## config.mk

```make
export PLATFORM = asap7
export DESIGN_NAME = vram_write_buffer
export DESIGN_NICKNAME = d
export VERILOG_FILES = /design/src/rtl/vram_wb_pkg.sv /design/src/rtl/wb_fifo.sv /design/src/rtl/vram_write_buffer.sv
export SDC_FILE = /design/constraint.sdc
export NUM_CORES = 1
export LEC_CHECK = 0
export BUFFER_PORTS_ARGS = -buffer_cell BUFx3_ASAP7_75t_R
export CAP_MARGIN = 20
export CORE_UTILIZATION = 55
export CORNER = WC
export DETAILED_ROUTE_END_ITERATION = 10
export PLACE_DENSITY_LB_ADDON = 0.15
export SLEW_MARGIN = 20
export SYNTH_ARGS = -nofsm -noshare
export SYNTH_HDL_FRONTEND = slang
export SYNTH_SLANG_ARGS = --single-unit
```

## constraint.sdc

```tcl
# times in ps, capacitances in fF
create_clock -name clk -period 570 [get_ports clk]
set_input_delay 114 -clock clk [delete_from_list [all_inputs] [get_ports clk]]
set_output_delay 114 -clock clk [all_outputs]
set_load 5 [all_outputs]
```

## src/rtl/vram_wb_pkg.sv

```systemverilog
// Shared types and constants for the text-mode VRAM CPU write buffer.
// Latency: n/a (types only).
// Backpressure: n/a (types only).
package vram_wb_pkg;

    localparam int ADDR_W = 11;
    localparam int DATA_W = 8;

    // Character pixel counter value on which an active-display write may
    // start; the transaction then owns the bus for phases 4, 5 and 6.
    localparam logic [3:0] STEAL_PHASE = 4'd3;

    typedef enum logic {
        CHAR = 1'b0,
        ATTR = 1'b1
    } plane_t;

    typedef struct packed {
        plane_t              plane;
        logic [ADDR_W-1:0]   addr;
        logic [DATA_W-1:0]   data;
    } wb_entry_t;

    typedef enum logic [1:0] {
        IDLE   = 2'd0,
        SETUP  = 2'd1,
        STROBE = 2'd2,
        HOLD   = 2'd3
    } wb_state_t;

endpackage

```

## src/rtl/wb_fifo.sv

```systemverilog
// Synchronous FIFO of pending VRAM write entries.
// Latency: a pushed entry is visible at the head on the cycle after the push.
// Backpressure: push while full is ignored; pop while empty is ignored.
//
// Ports:
//   clk, reset       clock and synchronous active-high reset (empties FIFO)
//   push, push_dat   enqueue request and entry
//   pop              dequeue the head entry
//   head_dat         current head entry (undefined contents when empty)
//   full, empty      occupancy flags, derived from the registered count
//   count            number of stored entries
module wb_fifo
    import vram_wb_pkg::*;
#(
    parameter int DEPTH = 4
) (
    input  logic                   clk,
    input  logic                   reset,
    input  logic                   push,
    input  wb_entry_t              push_dat,
    input  logic                   pop,
    output wb_entry_t              head_dat,
    output logic                   full,
    output logic                   empty,
    output logic [$clog2(DEPTH):0] count
);

    localparam int PTR_W = $clog2(DEPTH);
    localparam int CNT_W = PTR_W + 1;
    localparam logic [CNT_W-1:0] FULL_CNT = CNT_W'(DEPTH);

    wb_entry_t         mem [DEPTH];
    logic [PTR_W-1:0]  wr_ptr;
    logic [PTR_W-1:0]  rd_ptr;
    logic              push_ok;
    logic              pop_ok;

    // Full is decided on the registered count, so a push in a cycle that
    // also pops from a full FIFO is still refused.
    assign full     = (count == FULL_CNT);
    assign empty    = (count == '0);
    assign push_ok  = push && !full;
    assign pop_ok   = pop && !empty;
    assign head_dat = mem[rd_ptr];

    always_ff @(posedge clk) begin
        if (reset) begin
            wr_ptr <= '0;
            rd_ptr <= '0;
            count  <= '0;
        end else begin
            if (push_ok) begin
                wr_ptr <= wr_ptr + 1'b1;
            end
            if (pop_ok) begin
                rd_ptr <= rd_ptr + 1'b1;
            end
            count <= count + CNT_W'(push_ok) - CNT_W'(pop_ok);
        end
    end

    // Storage carries no reset; readers qualify the head with the FSM state.
    always_ff @(posedge clk) begin
        if (push_ok) begin
            mem[wr_ptr] <= push_dat;
        end
    end

endmodule

```

## src/rtl/vram_write_buffer.sv

```systemverilog
// CPU write port for text-mode VRAM: pointer registers, pending-write FIFO, bus-steal FSM.
// Latency: a blanking write strobes 3 cycles after cpu_wr; active display waits for phase 5.
// Backpressure: fifo_full flags no room; a char/attr write while full is dropped and sets overflow.
//
// Ports:
//   clk, reset               pixel clock, synchronous active-high reset
//   cpu_data, cpu_address,   register writes: 0 ptr[7:0], 1 ptr[10:8],
//   cpu_wr                   2 char write, 3 attr write
//   char_phase, display_active, crtc_address   CRTC timing and fetch address
//   vram_address, vram_wdata, vram_wdata_oe,   shared VRAM bus
//   n_we_char, n_we_attr     active-low plane write enables
//   fifo_full, overflow      status
//
// Build option: VRAM_WB_AUTOINC_EN -- pointer advances (with wrap at CELLS)
// after every accepted attribute write.
module vram_write_buffer
    import vram_wb_pkg::*;
#(
    parameter int DEPTH = 4,
    parameter int CELLS = 2000
) (
    input  logic              clk,
    input  logic              reset,
    input  logic [7:0]        cpu_data,
    input  logic [1:0]        cpu_address,
    input  logic              cpu_wr,
    input  logic [3:0]        char_phase,
    input  logic              display_active,
    input  logic [ADDR_W-1:0] crtc_address,
    output logic [ADDR_W-1:0] vram_address,
    output logic [7:0]        vram_wdata,
    output logic              vram_wdata_oe,
    output logic              n_we_char,
    output logic              n_we_attr,
    output logic              fifo_full,
    output logic              overflow
);

`ifdef VRAM_WB_AUTOINC_EN
    localparam bit AUTOINC = 1'b1;
`else
    localparam bit AUTOINC = 1'b0;
`endif

    localparam int CNT_W = $clog2(DEPTH) + 1;
    localparam logic [ADDR_W-1:0] LAST_CELL = ADDR_W'(CELLS - 1);

    wb_state_t          state;
    wb_state_t          state_nxt;
    logic [ADDR_W-1:0]  pointer;
    logic [ADDR_W-1:0]  pointer_inc;
    wb_entry_t          push_dat;
    wb_entry_t          head;
    logic               fifo_empty;
    logic [CNT_W-1:0]   fifo_count;
    logic               wr_data_reg;
    logic               push_ok;
    logic               pop;
    logic               bus_owned;

    assign wr_data_reg = cpu_wr && cpu_address[1];
    assign push_ok     = wr_data_reg && !fifo_full;

    assign push_dat.plane = cpu_address[0] ? ATTR : CHAR;
    assign push_dat.addr  = pointer;
    assign push_dat.data  = cpu_data;

    // Out-of-range pointers (written directly) also fold back to cell 0.
    assign pointer_inc = (pointer >= LAST_CELL) ? '0 : pointer + 11'd1;

    wb_fifo #(
        .DEPTH (DEPTH)
    ) u_fifo (
        .clk      (clk),
        .reset    (reset),
        .push     (wr_data_reg),
        .push_dat (push_dat),
        .pop      (pop),
        .head_dat (head),
        .full     (fifo_full),
        .empty    (fifo_empty),
        .count    (fifo_count)
    );

    always_ff @(posedge clk) begin
        if (reset) begin
            pointer <= '0;
        end else if (cpu_wr && cpu_address == 2'd0) begin
            pointer[7:0] <= cpu_data;
        end else if (cpu_wr && cpu_address == 2'd1) begin
            pointer[10:8] <= cpu_data[2:0];
        end else if (AUTOINC && push_ok && cpu_address == 2'd3) begin
            pointer <= pointer_inc;
        end
    end

    always_ff @(posedge clk) begin
        if (reset) begin
            overflow <= 1'b0;
        end else if (wr_data_reg && fifo_full) begin
            overflow <= 1'b1;
        end
    end

    always_ff @(posedge clk) begin
        if (reset) begin
            state <= IDLE;
        end else begin
            state <= state_nxt;
        end
    end

    always_comb begin
        state_nxt = state;
        pop       = 1'b0;
        case (state)
            IDLE: begin
                if (!fifo_empty && (!display_active || char_phase == STEAL_PHASE)) begin
                    state_nxt = SETUP;
                end
            end
            SETUP:  state_nxt = STROBE;
            STROBE: state_nxt = HOLD;
            HOLD: begin
                pop = 1'b1;
                // The head is being popped this cycle, so back-to-back needs
                // a second entry already present; active display always
                // yields the bus until the next steal window.
                if (fifo_count > CNT_W'(1) && !display_active) begin
                    state_nxt = SETUP;
                end else begin
                    state_nxt = IDLE;
                end
            end
            default: state_nxt = IDLE;
        endcase
    end

    // Outputs decode the registered state, so the enables are glitch-free
    // relative to the state register and the head entry is stable while owned.
    assign bus_owned     = (state != IDLE);
    assign vram_address  = bus_owned ? head.addr : crtc_address;
    assign vram_wdata    = bus_owned ? head.data : 8'h00;
    assign vram_wdata_oe = bus_owned;
    assign n_we_char     = !(state == STROBE && head.plane == CHAR);
    assign n_we_attr     = !(state == STROBE && head.plane == ATTR);

endmodule
```

==> results.md, run 1 <==
* Crit path cell chain: BUFx16f, NAND2x1, OA211x2, OR3x1, OA21x2, BUFx3
* Final period utilization at 98.4%
* Bufs and invs on worst path at 2
* Register area share after synthesis at 42.2%
* Netlist Area Pre-Place at 71.1 um^2
* Clock root cell: BUFx4
* Final TNS setup at 0 ps
* Finished Cell Area at 77.7 um^2
* Sequential cell area at 30.0 um^2
* Synth Register Bits at 103
* Count leader, synth: DFFHQNx1
* Final Hold Violating Endpoints at 0
* Total GRT Usage at 9.49%
* TritonCTS Buffers at 9
* DRT iter0 DRCs at 93
* Fmax at 1.78 GHz
* CP max stage delay at 103 ps
* Gate Count Post-Synth at 554
* DRT M2 WL at 541 um
* Effective utilization at floorplan at 56.7%
* H-tree Lvls at 3
* Top cells by count, synth: 103 x DFFHQNx1, 78 x NAND2x1, 56 x INVx1
* Crit start category: flip-flop
* HPWL after DPL at 897 um
* Clock transition at the registers of the reported paths at 43 ps
* Design Power at 0.000531 W
* Placed Cells at 652
* Rows at 41
* Gpl congestion at 0.530
* Rel. slew slack at 30.8%
* Vias at 4732
* DRC Markers at 0
* Slowest cell on crit path: DFFHQNx2
* Ports at 53
* Post-CTS Hold Buffers at 0
* Slew Limit Fails at 0
* Area Growth Syn to Fin at 9.18%
* Crit Path Class: flip-flop to primary output
* Die Span Y at 13.4 um
* Number of diodes at 0
* Fin cells at 670
* Largest area contributor in the netlist: DFFHQNx1
* DR vias/cell at 7.06
* Pwr per Cell Area at 6840 nW/um^2
* Final setup vio count at 0
* Critical Path RT at 456 ps
* Drt wl/cell at 2.01 um
* Worst slew pin tran at 222 ps
* DP Area at 75.2 um^2
* Async S/R FF share, synth at 0%
* Final Critical Period at 561 ps
* Global-route wire length before repair at 2160 um
* Setup crit end kind: primary output
* Layout cell share with drive strength beyond 1 at 37.6%
* CTS tree: done
* Final nets at 613
* Worst skew pair latency at 97 ps
* Chip width at 13.4 um
* LEAKAGE at 957 nW
* Clock Skew at 6.51 ps
* Wire length on M3 at 656 um
* Min-delay worst type: input port to flip-flop
* WL M4 at 113 um
* Post-synth top area share at 42.2%
* Routed Antenna Nets at 0
* PortBufs at 52
* Vias in the first global route at 4384
* Yosys warns at 1
* Total die area at 179 um^2
* Status: completed
* Ranking of synthesized cells by area: DFFHQNx1 42%, NAND2x1 9.6%, OA211x2 8.9%
* Grt total ovfl at 0
* Top Family by Delay on Critical Path: flip-flops
* Maxcap violations at 0
* Syn_nets at 584
* Hold_ws at 24.2 ps
* Top Layer Used: M5
* CTS sink cnt at 103
* Distinct cell type count after synthesis at 26
* Area of the multi-input gates at 34.6 um^2
* Max FO, Critical Path at 41
* CP Data Arrival Time at 447 ps
* Bufs on Longest Clock Path at 2
* Core footprint at 126 um^2
* 1st-pass router iterations at 4
* Max VDD drop at 2.29 mV
* Routed WL at 1340 um
* Largest net degree at the start of global routing at 42
* Avg Cell Area, Syn at 0.128 um^2
* Ys flop type: DFFHQNx1
* # fillers at 684
layout make-up:
class	count	area share [%]
clock buffer	14	1.99
clock inverter	2	0.188
inverter	57	3.29
multi-input combinational	344	44.6
sequential	103	38.7
tap	82	3.08
timing repair buffer	68	8.18
flip-flops by register name, summed over array words and instances (netlist names), named ones only:
register       count
u_fifo.mem        80
u_fifo.rd_ptr      2
overflow           1
u_fifo.count       3
u_fifo.wr_ptr      2
pointer           11
state              2
per-layer routing:
| metal | track usage [%] | vias up |
|---|---|---|
| M1 | - | 1908 |
| M2 | 22.2 | 2544 |
| M3 | 19.0 | 235 |
| M7 | 0 | - |
| M5 | 2.21 | 0 |
| M6 | 0 | 0 |
| M4 | 3.08 | 45 |
report_power, final:
| part | switching (W) | internal, W | total, W |
|---|---|---|---|
| clock network | 0.0000527 | 0.0000389 | 0.0000916 |
| registers | 0.0000250 | 0.000230 | 0.000256 |
| logic | 0.0000885 | 0.0000946 | 0.000184 |
final timing paths:
check,from,end,slack (ps),cells after the start
max,flip-flop,vram_address[5],9,6
min,reset,u_fifo.count[1],24,2
min reg2reg,u_fifo.mem[1][11],u_fifo.mem[1][11],78,1
max reg2reg,u_fifo.count[1],u_fifo.count[2],80,8
stage by stage:
step	setup slack, ps	util [%]
floorplan	93.9	-
global placement	77.3	59.9
detailed placement	77.8	59.9
CTS	-10.7	61.4
global route	-0.572	61.9
finish	8.90	61.9
cells by family after synthesis:
| logic type | synth area share (%) |
|---|---|
| fa+ha+maj | 0.287 |
| compound gates | 26.6 |
| buf+inv | 9.18 |
| xor+xnor | 0.902 |
| simple gates | 20.8 |
| flops | 42.2 |
worst register-to-register path: stages, from the launching register on:
cell	delay, ps
DFFHQNx1	124
AND2x2	52
OR4x1	82
AO21x1	48
INVx1	22
FAx1	30
XNOR2x2	48
XNOR2x2	43
AND2x2	28
cells in the final DEF (no fill, tap or decap), types with 3 or more instances in the layout:
| master | instances |
|---|---|
| AND3x1 | 38 |
| DFFHQNx1 | 102 |
| AOI21x1 | 34 |
| NOR2x1 | 8 |
| BUFx6f | 3 |
| BUFx2 | 13 |
| OA21x2 | 50 |
| OR3x1 | 15 |
| NAND2x1 | 78 |
| BUFx3 | 52 |
| BUFx4 | 9 |
| OR4x1 | 4 |
| AND2x2 | 19 |
| BUFx10 | 3 |
| OA211x2 | 54 |
| INVx3 | 3 |
| INVx1 | 54 |
| AO21x1 | 29 |
repair_timing:
| action | CTS | global route |
|---|---|---|
| endpoints found under the setup margin | 21 | 21 |
| hold endpoints to repair | 0 | 0 |
| setup buffers | 0 | 2 |
| gates resized for setup | 10 | 14 |
(Power assumes the default switching activity.)
==> run 2: changes to the inputs <==
--- a/config.mk
+++ b/config.mk
@@ -7,7 +7,7 @@
 export LEC_CHECK = 0
 export BUFFER_PORTS_ARGS = -buffer_cell BUFx3_ASAP7_75t_R
 export CAP_MARGIN = 20
-export CORE_UTILIZATION = 55
+export CORE_UTILIZATION = 54
 export CORNER = WC
 export DETAILED_ROUTE_END_ITERATION = 10
 export PLACE_DENSITY_LB_ADDON = 0.15
==> constraint.sdc (replaced) <==
# times in ps, capacitances in fF
create_clock -name clk -period 510 [get_ports clk]
set_input_delay 102 -clock clk [delete_from_list [all_inputs] [get_ports clk]]
set_output_delay 102 -clock clk [all_outputs]
set_load 5 [all_outputs]
==> run 2 against run 1 <==
Compared with the run above: the run now ends with setup timing unresolved; power grew 18%; die area is 1.6% higher; critical path depth up 1; routed wire length rose by 5.1%; final cell count grew 2.4%; critical endpoint is now vram_address[1].
==> results.md, run 2 (synthesized netlist as in run 1, its figures left out) <==
* Status: finished with violations
* Failing checks: setup timing
* 1st-pass router iterations at 4
* Crit start category: flip-flop
* HPWL after DPL at 938 um
* Bufs and invs on worst path at 3
* FF-to-FF path depth at 8
* Hold path depth at 2
* Rel. slew slack at 32.4%
* Core footprint at 130 um^2
* Setup crit end kind: primary output
* Final nets at 628
* Max VDD drop at 3.16 mV
* # fillers at 683
* Max FO, Critical Path at 5
* Post-route setup slack at -42.9 ps
* DR vias/cell at 7.18
* Clock Skew at 6.23 ps
* Max FFs per register at 80
* Vias at 4928
* DRT M2 WL at 570 um
* Routed Antenna Nets at 0
* Gpl congestion at 0.523
* Design Power at 0.000625 W
* Min-delay worst type: input port to flip-flop
* PortBufs at 52
* Min-delay src: reset
* Maxcap violations at 0
* Global-route wire length before repair at 2260 um
* RR Startpoint: u_fifo.count[1]
* Sequential cell area at 30.0 um^2
* WL M4 at 99 um
* Grt total ovfl at 0
* Die Span Y at 13.5 um
* Top reg by flops: u_fifo.mem
* Post-CTS Hold Buffers at 0
* Wire length on M3 at 697 um
* Rows at 42
* Area Growth Syn to Fin at 14.1%
* Most frequent cells in the layout: 102 x DFFHQNx1, 76 x NAND2x1, 54 x OA211x2, 53 x INVx1, 50 x OA21x2
* Total die area at 182 um^2
* Pwr per Cell Area at 7700 nW/um^2
* Effective utilization at floorplan at 54.8%
* Setup slack, reg-to-reg at 42 ps
* Largest net degree at the start of global routing at 32
* Bufs on Longest Clock Path at 2
* Final setup vio count at 21
* Final Critical Period at 553 ps
* Top Family by Delay on Critical Path: flip-flops
* Most common cell after layout, fill and taps aside: DFFHQNx1
* Crit path cell chain: BUFx6f, BUFx12f, NAND2x1, OA211x2, OR3x1, OA21x2, BUFx6f
* H-tree Lvls at 3
* CTS tree: done
* Vias in the first global route at 4652
* Final period utilization at 108%
* Critical Path RT at 408 ps
* DRC Markers at 0
* Chip width at 13.5 um
* Total GRT Usage at 9.86%
* Slew Limit Fails at 0
* Largest regs: u_fifo.mem x80, pointer x11, u_fifo.count x3
* TritonCTS Buffers at 9
* Clock transition at the registers of the reported paths at 42 ps
* Crit Path Class: flip-flop to primary output
* Final TNS setup at -661 ps
* CP max stage delay at 113 ps
* Fmax at 1.81 GHz
* Area of the multi-input gates at 34.7 um^2
* Ports at 53
* Routed WL at 1410 um
* Worst path most repeated cell: BUFx6f
* CP Data Arrival Time at 451 ps
* Final Hold Violating Endpoints at 0
* CTS sink cnt at 103
* Worst skew pair latency at 96 ps
* Hold Path Sink: u_fifo.count[1]
* Number of diodes at 0
* Layout cell share with drive strength beyond 1 at 39.5%
* Worst reg2reg path endpoint: u_fifo.count[2]
* Worst slew pin tran at 216 ps
* Drt wl/cell at 2.06 um
* Unrepaired setup endpoints after global routing: yes
* Slowest cell on crit path: DFFHQNx2
* DRT iter0 DRCs at 73
* LEAKAGE at 1070 nW
* Clock root cell: BUFx4
-- run 2: how the worst max path moves through the flow --
stage	from	cells after the start	to	slack, ps
4_1_cts	flip-flop	7	vram_address[1]	-43
3_3_place_gp	flip-flop	6	vram_address[0]	31
2_1_floorplan	u_fifo.count[1]	9	u_fifo.count[2]	34
5_1_grt	flip-flop	7	vram_address[1]	-57
3_5_place_dp	flip-flop	6	vram_address[0]	31
6_report	flip-flop	7	vram_address[1]	-43
-- run 2: layout make-up --
type                            instances  share of cell area [%]
Clock buffer                           14                    2.30
Clock inverter                          1                  0.0898
Inverter                               57                    3.16
Multi-Input combinational cell        344                    42.8
Sequential cell                       103                    37.0
Tap cell                               84                    3.02
Timing Repair Buffer                   83                    11.6
-- run 2: routing by layer --
metal  global-route usage, %  up-vias  share of wire (%)
M6                         0        0                  0
M5                      3.09        0                3.2
M2                      22.1     2713                 40
M7                         0        -                  0
M4                      2.16       48                7.0
M3                      20.6      230                 49
M1                         -     1937                  -
-- run 2: repair_timing --
item	CTS	global route
pin swaps	26	9
resized for setup	54	19
setup endpoints to repair	22	21
setup buffers	6	3
cloned	4	0
-- run 2: per-stage QoR --
step                      hold slack [ps]  setup WS [ps]  util [%]  std cells  instance area, um^2
after global routing                 5.74          -57.4      62.5        686                 81.2
after detailed placement             78.4           31.2      58.2        658                 75.6
after CTS                            10.4          -42.8      61.9        683                 80.3
after global placement               77.9           31.3      58.2        658                 75.6
after floorplan                      75.8           33.9         -        554                 71.1
final                                13.8          -42.9      62.5        686                 81.2
-- run 2: power by group --
group          leakage, nW  switching (W)  internal, W  total (W)
logic                  723       0.000104     0.000120   0.000225
registers              309      0.0000285     0.000257   0.000286
clock network         34.8      0.0000592    0.0000544   0.000114
total                 1070       0.000191     0.000432   0.000625
==> run 3: changes to the inputs <==
--- a/config.mk
+++ b/config.mk
@@ -7,7 +7,9 @@
 export LEC_CHECK = 0
 export BUFFER_PORTS_ARGS = -buffer_cell BUFx3_ASAP7_75t_R
 export CAP_MARGIN = 20
-export CORE_UTILIZATION = 54
+export CELL_PAD_IN_SITES_DETAIL_PLACEMENT = 1
+export CELL_PAD_IN_SITES_GLOBAL_PLACEMENT = 1
+export CORE_UTILIZATION = 43
 export CORNER = WC
 export DETAILED_ROUTE_END_ITERATION = 10
 export PLACE_DENSITY_LB_ADDON = 0.15
==> constraint.sdc (replaced) <==
# times in ps, capacitances in fF
create_clock -name clk -period 510 [get_ports clk]
set_input_delay 51 -clock clk [delete_from_list [all_inputs] [get_ports clk]]
set_output_delay 51 -clock clk [all_outputs]
set_load 5 [all_outputs]
==> run 3 against run 2 <==
Compared with the run above: the flow now finishes without violations; clock skew rose by 0.51 ps; utilization fell by 14 points; flip-flop and latch count did not move; highest routed layer unchanged.
==> results.md, run 3 (synthesized netlist as in run 1, its figures left out) <==
* Largest net degree at the start of global routing at 32
* Drt wl/cell at 2.21 um
* Clock Skew at 6.74 ps
* # fillers at 1077
* Max FFs per register at 80
* Crit start category: flip-flop
* Fmax at 2.02 GHz
* Chip width at 14.9 um
* Global-route wire length before repair at 2400 um
* Pwr per Cell Area at 7490 nW/um^2
* Status: completed
* CTS tree: done
* HPWL after DPL at 1000 um
* Final TNS setup at 0 ps
* LEAKAGE at 959 nW
* Top reg by flops: u_fifo.mem
* Rows at 47
* Grt total ovfl at 0
* Design Power at 0.000589 W
* Vias in the first global route at 4799
* Crit Path Class: flip-flop to primary output
* Most common cell after layout, fill and taps aside: DFFHQNx1
* Setup crit end kind: primary output
* Setup Slack @ Placement at 34.4 ps
* Ports at 53
* CTS sink cnt at 103
* Finished Cell Area at 78.6 um^2
* Largest regs: u_fifo.mem x80, pointer x11, u_fifo.count x3
* Slew Limit Fails at 0
* Switching part of the total at 31.7%
* CP Data Arrival Time at 445 ps
* Rel. slew slack at 30.2%
* Clock share of power at 16.2%
* Fin cells at 696
* Unrepaired setup endpoints after global routing: yes
* Routed WL at 1540 um
* Sw power at 0.000187 W
* Wire length on M3 at 747 um
* Total GRT Usage at 8.56%
* Flop pwr share at 48.5%
* Placed Cells at 665
* Total die area at 221 um^2
* Worst skew pair latency at 97 ps
* Final nets at 628
* DRT iter0 DRCs at 75
* Post-route setup slack at 13.8 ps
* Worst slew pin tran at 223 ps
* DR vias/cell at 7.16
* Logic gate share of total power at 35.3%
* PortBufs at 52
* Final Critical Period at 496 ps
* Max FO, Critical Path at 28
* Number of diodes at 0
* Most frequent cells in the layout: 101 x DFFHQNx1, 78 x NAND2x1, 56 x INVx1, 56 x BUFx3, 54 x OA211x2
* Effective utilization at floorplan at 43.8%
* 1st-pass router iterations at 4
* Final setup vio count at 0
* Maxcap violations at 0
* Vias at 4981
* Layout cell share with drive strength beyond 1 at 38.9%
* Clock transition at the registers of the reported paths at 40 ps
* Top Layer Used: M5
* DP Area at 75.7 um^2
* H-tree Lvls at 3
* Pint at 0.000401 W
* Max VDD drop at 1.90 mV
* Clock root cell: BUFx4
* Final Hold Violating Endpoints at 0
* Min-delay worst type: input port to flip-flop
* Final period utilization at 97.3%
* Routed Antenna Nets at 0
* Critical Path RT at 459 ps
* DRC Markers at 0
* Die Span Y at 14.9 um
* WL M4 at 118 um
* DRT M2 WL at 643 um
* Bufs on Longest Clock Path at 2
* Area Growth Syn to Fin at 10.6%
* Gpl congestion at 0.529
* Core footprint at 162 um^2
* TritonCTS Buffers at 9
## run 3: cell count changes in the layout (fill, tap and decap cells not counted), sizes merged
cell	previous run	this run
INV	58	57
BUF	97	98
## run 3: final timing paths
path                           from           endpoint  slack [ps]  cells past startpoint
setup / recovery          flip-flop    vram_address[2]          14                      6
hold / removal                reset    u_fifo.count[1]          11                      4
setup reg to reg    u_fifo.count[1]    u_fifo.count[2]          28                      8
hold reg to reg   u_fifo.mem[1][13]  u_fifo.mem[1][13]          78                      1
## run 3: power by group through the flow
stage,clock [W],combinational [W],sequential [W]
2_1_floorplan,0,0.000162,0.000291
3_3_place_gp,0,0.000200,0.000295
3_5_place_dp,0,0.000203,0.000296
4_1_cts,0.0000970,0.000207,0.000287
5_1_grt,0.000103,0.000218,0.000289
6_report,0.0000952,0.000208,0.000286
## run 3: critical path, cell delays in order, from the launching register on
cell and delay, ps:
DFFHQNx2 101, BUFx10 53, NAND2x1 17, OA211x2 56
OR3x1 49, OA21x2 29, BUFx3 36
## run 3: final cells by class
| type | count | area, um^2 | area share (%) |
|---|---|---|---|
| clock buffer | 15 | 1.49 | 1.89 |
| inverter | 57 | 2.51 | 3.19 |
| multi-input combinational | 344 | 34.6 | 44.0 |
| sequential | 103 | 30.1 | 38.2 |
| tap | 94 | 2.74 | 3.49 |
| timing repair buffer | 83 | 7.22 | 9.18 |
## run 3: stage by stage
stage          hold slack, ps  util [%]
2_1_floorplan            43.8         -
3_3_place_gp             71.5      46.6
3_5_place_dp             72.1      46.6
4_1_cts                  8.30      48.2
5_1_grt                  4.33      48.4
6_report                 11.3      48.4
## run 3: repair_timing
item	CTS	global route
gates resized for setup	10	5
hold endpoints to repair	27	0
setup buffers	1	3
hold buffers	12	0
setup endpoints to repair	22	21
## run 3: routing by layer
layer | track usage (%) | up-vias
M1 | - | 1937
M2 | 19.5 | 2784
M3 | 17.1 | 223
M4 | 3.19 | 37
M5 | 1.82 | 0
M6 | 0 | 0
M7 | 0 | -
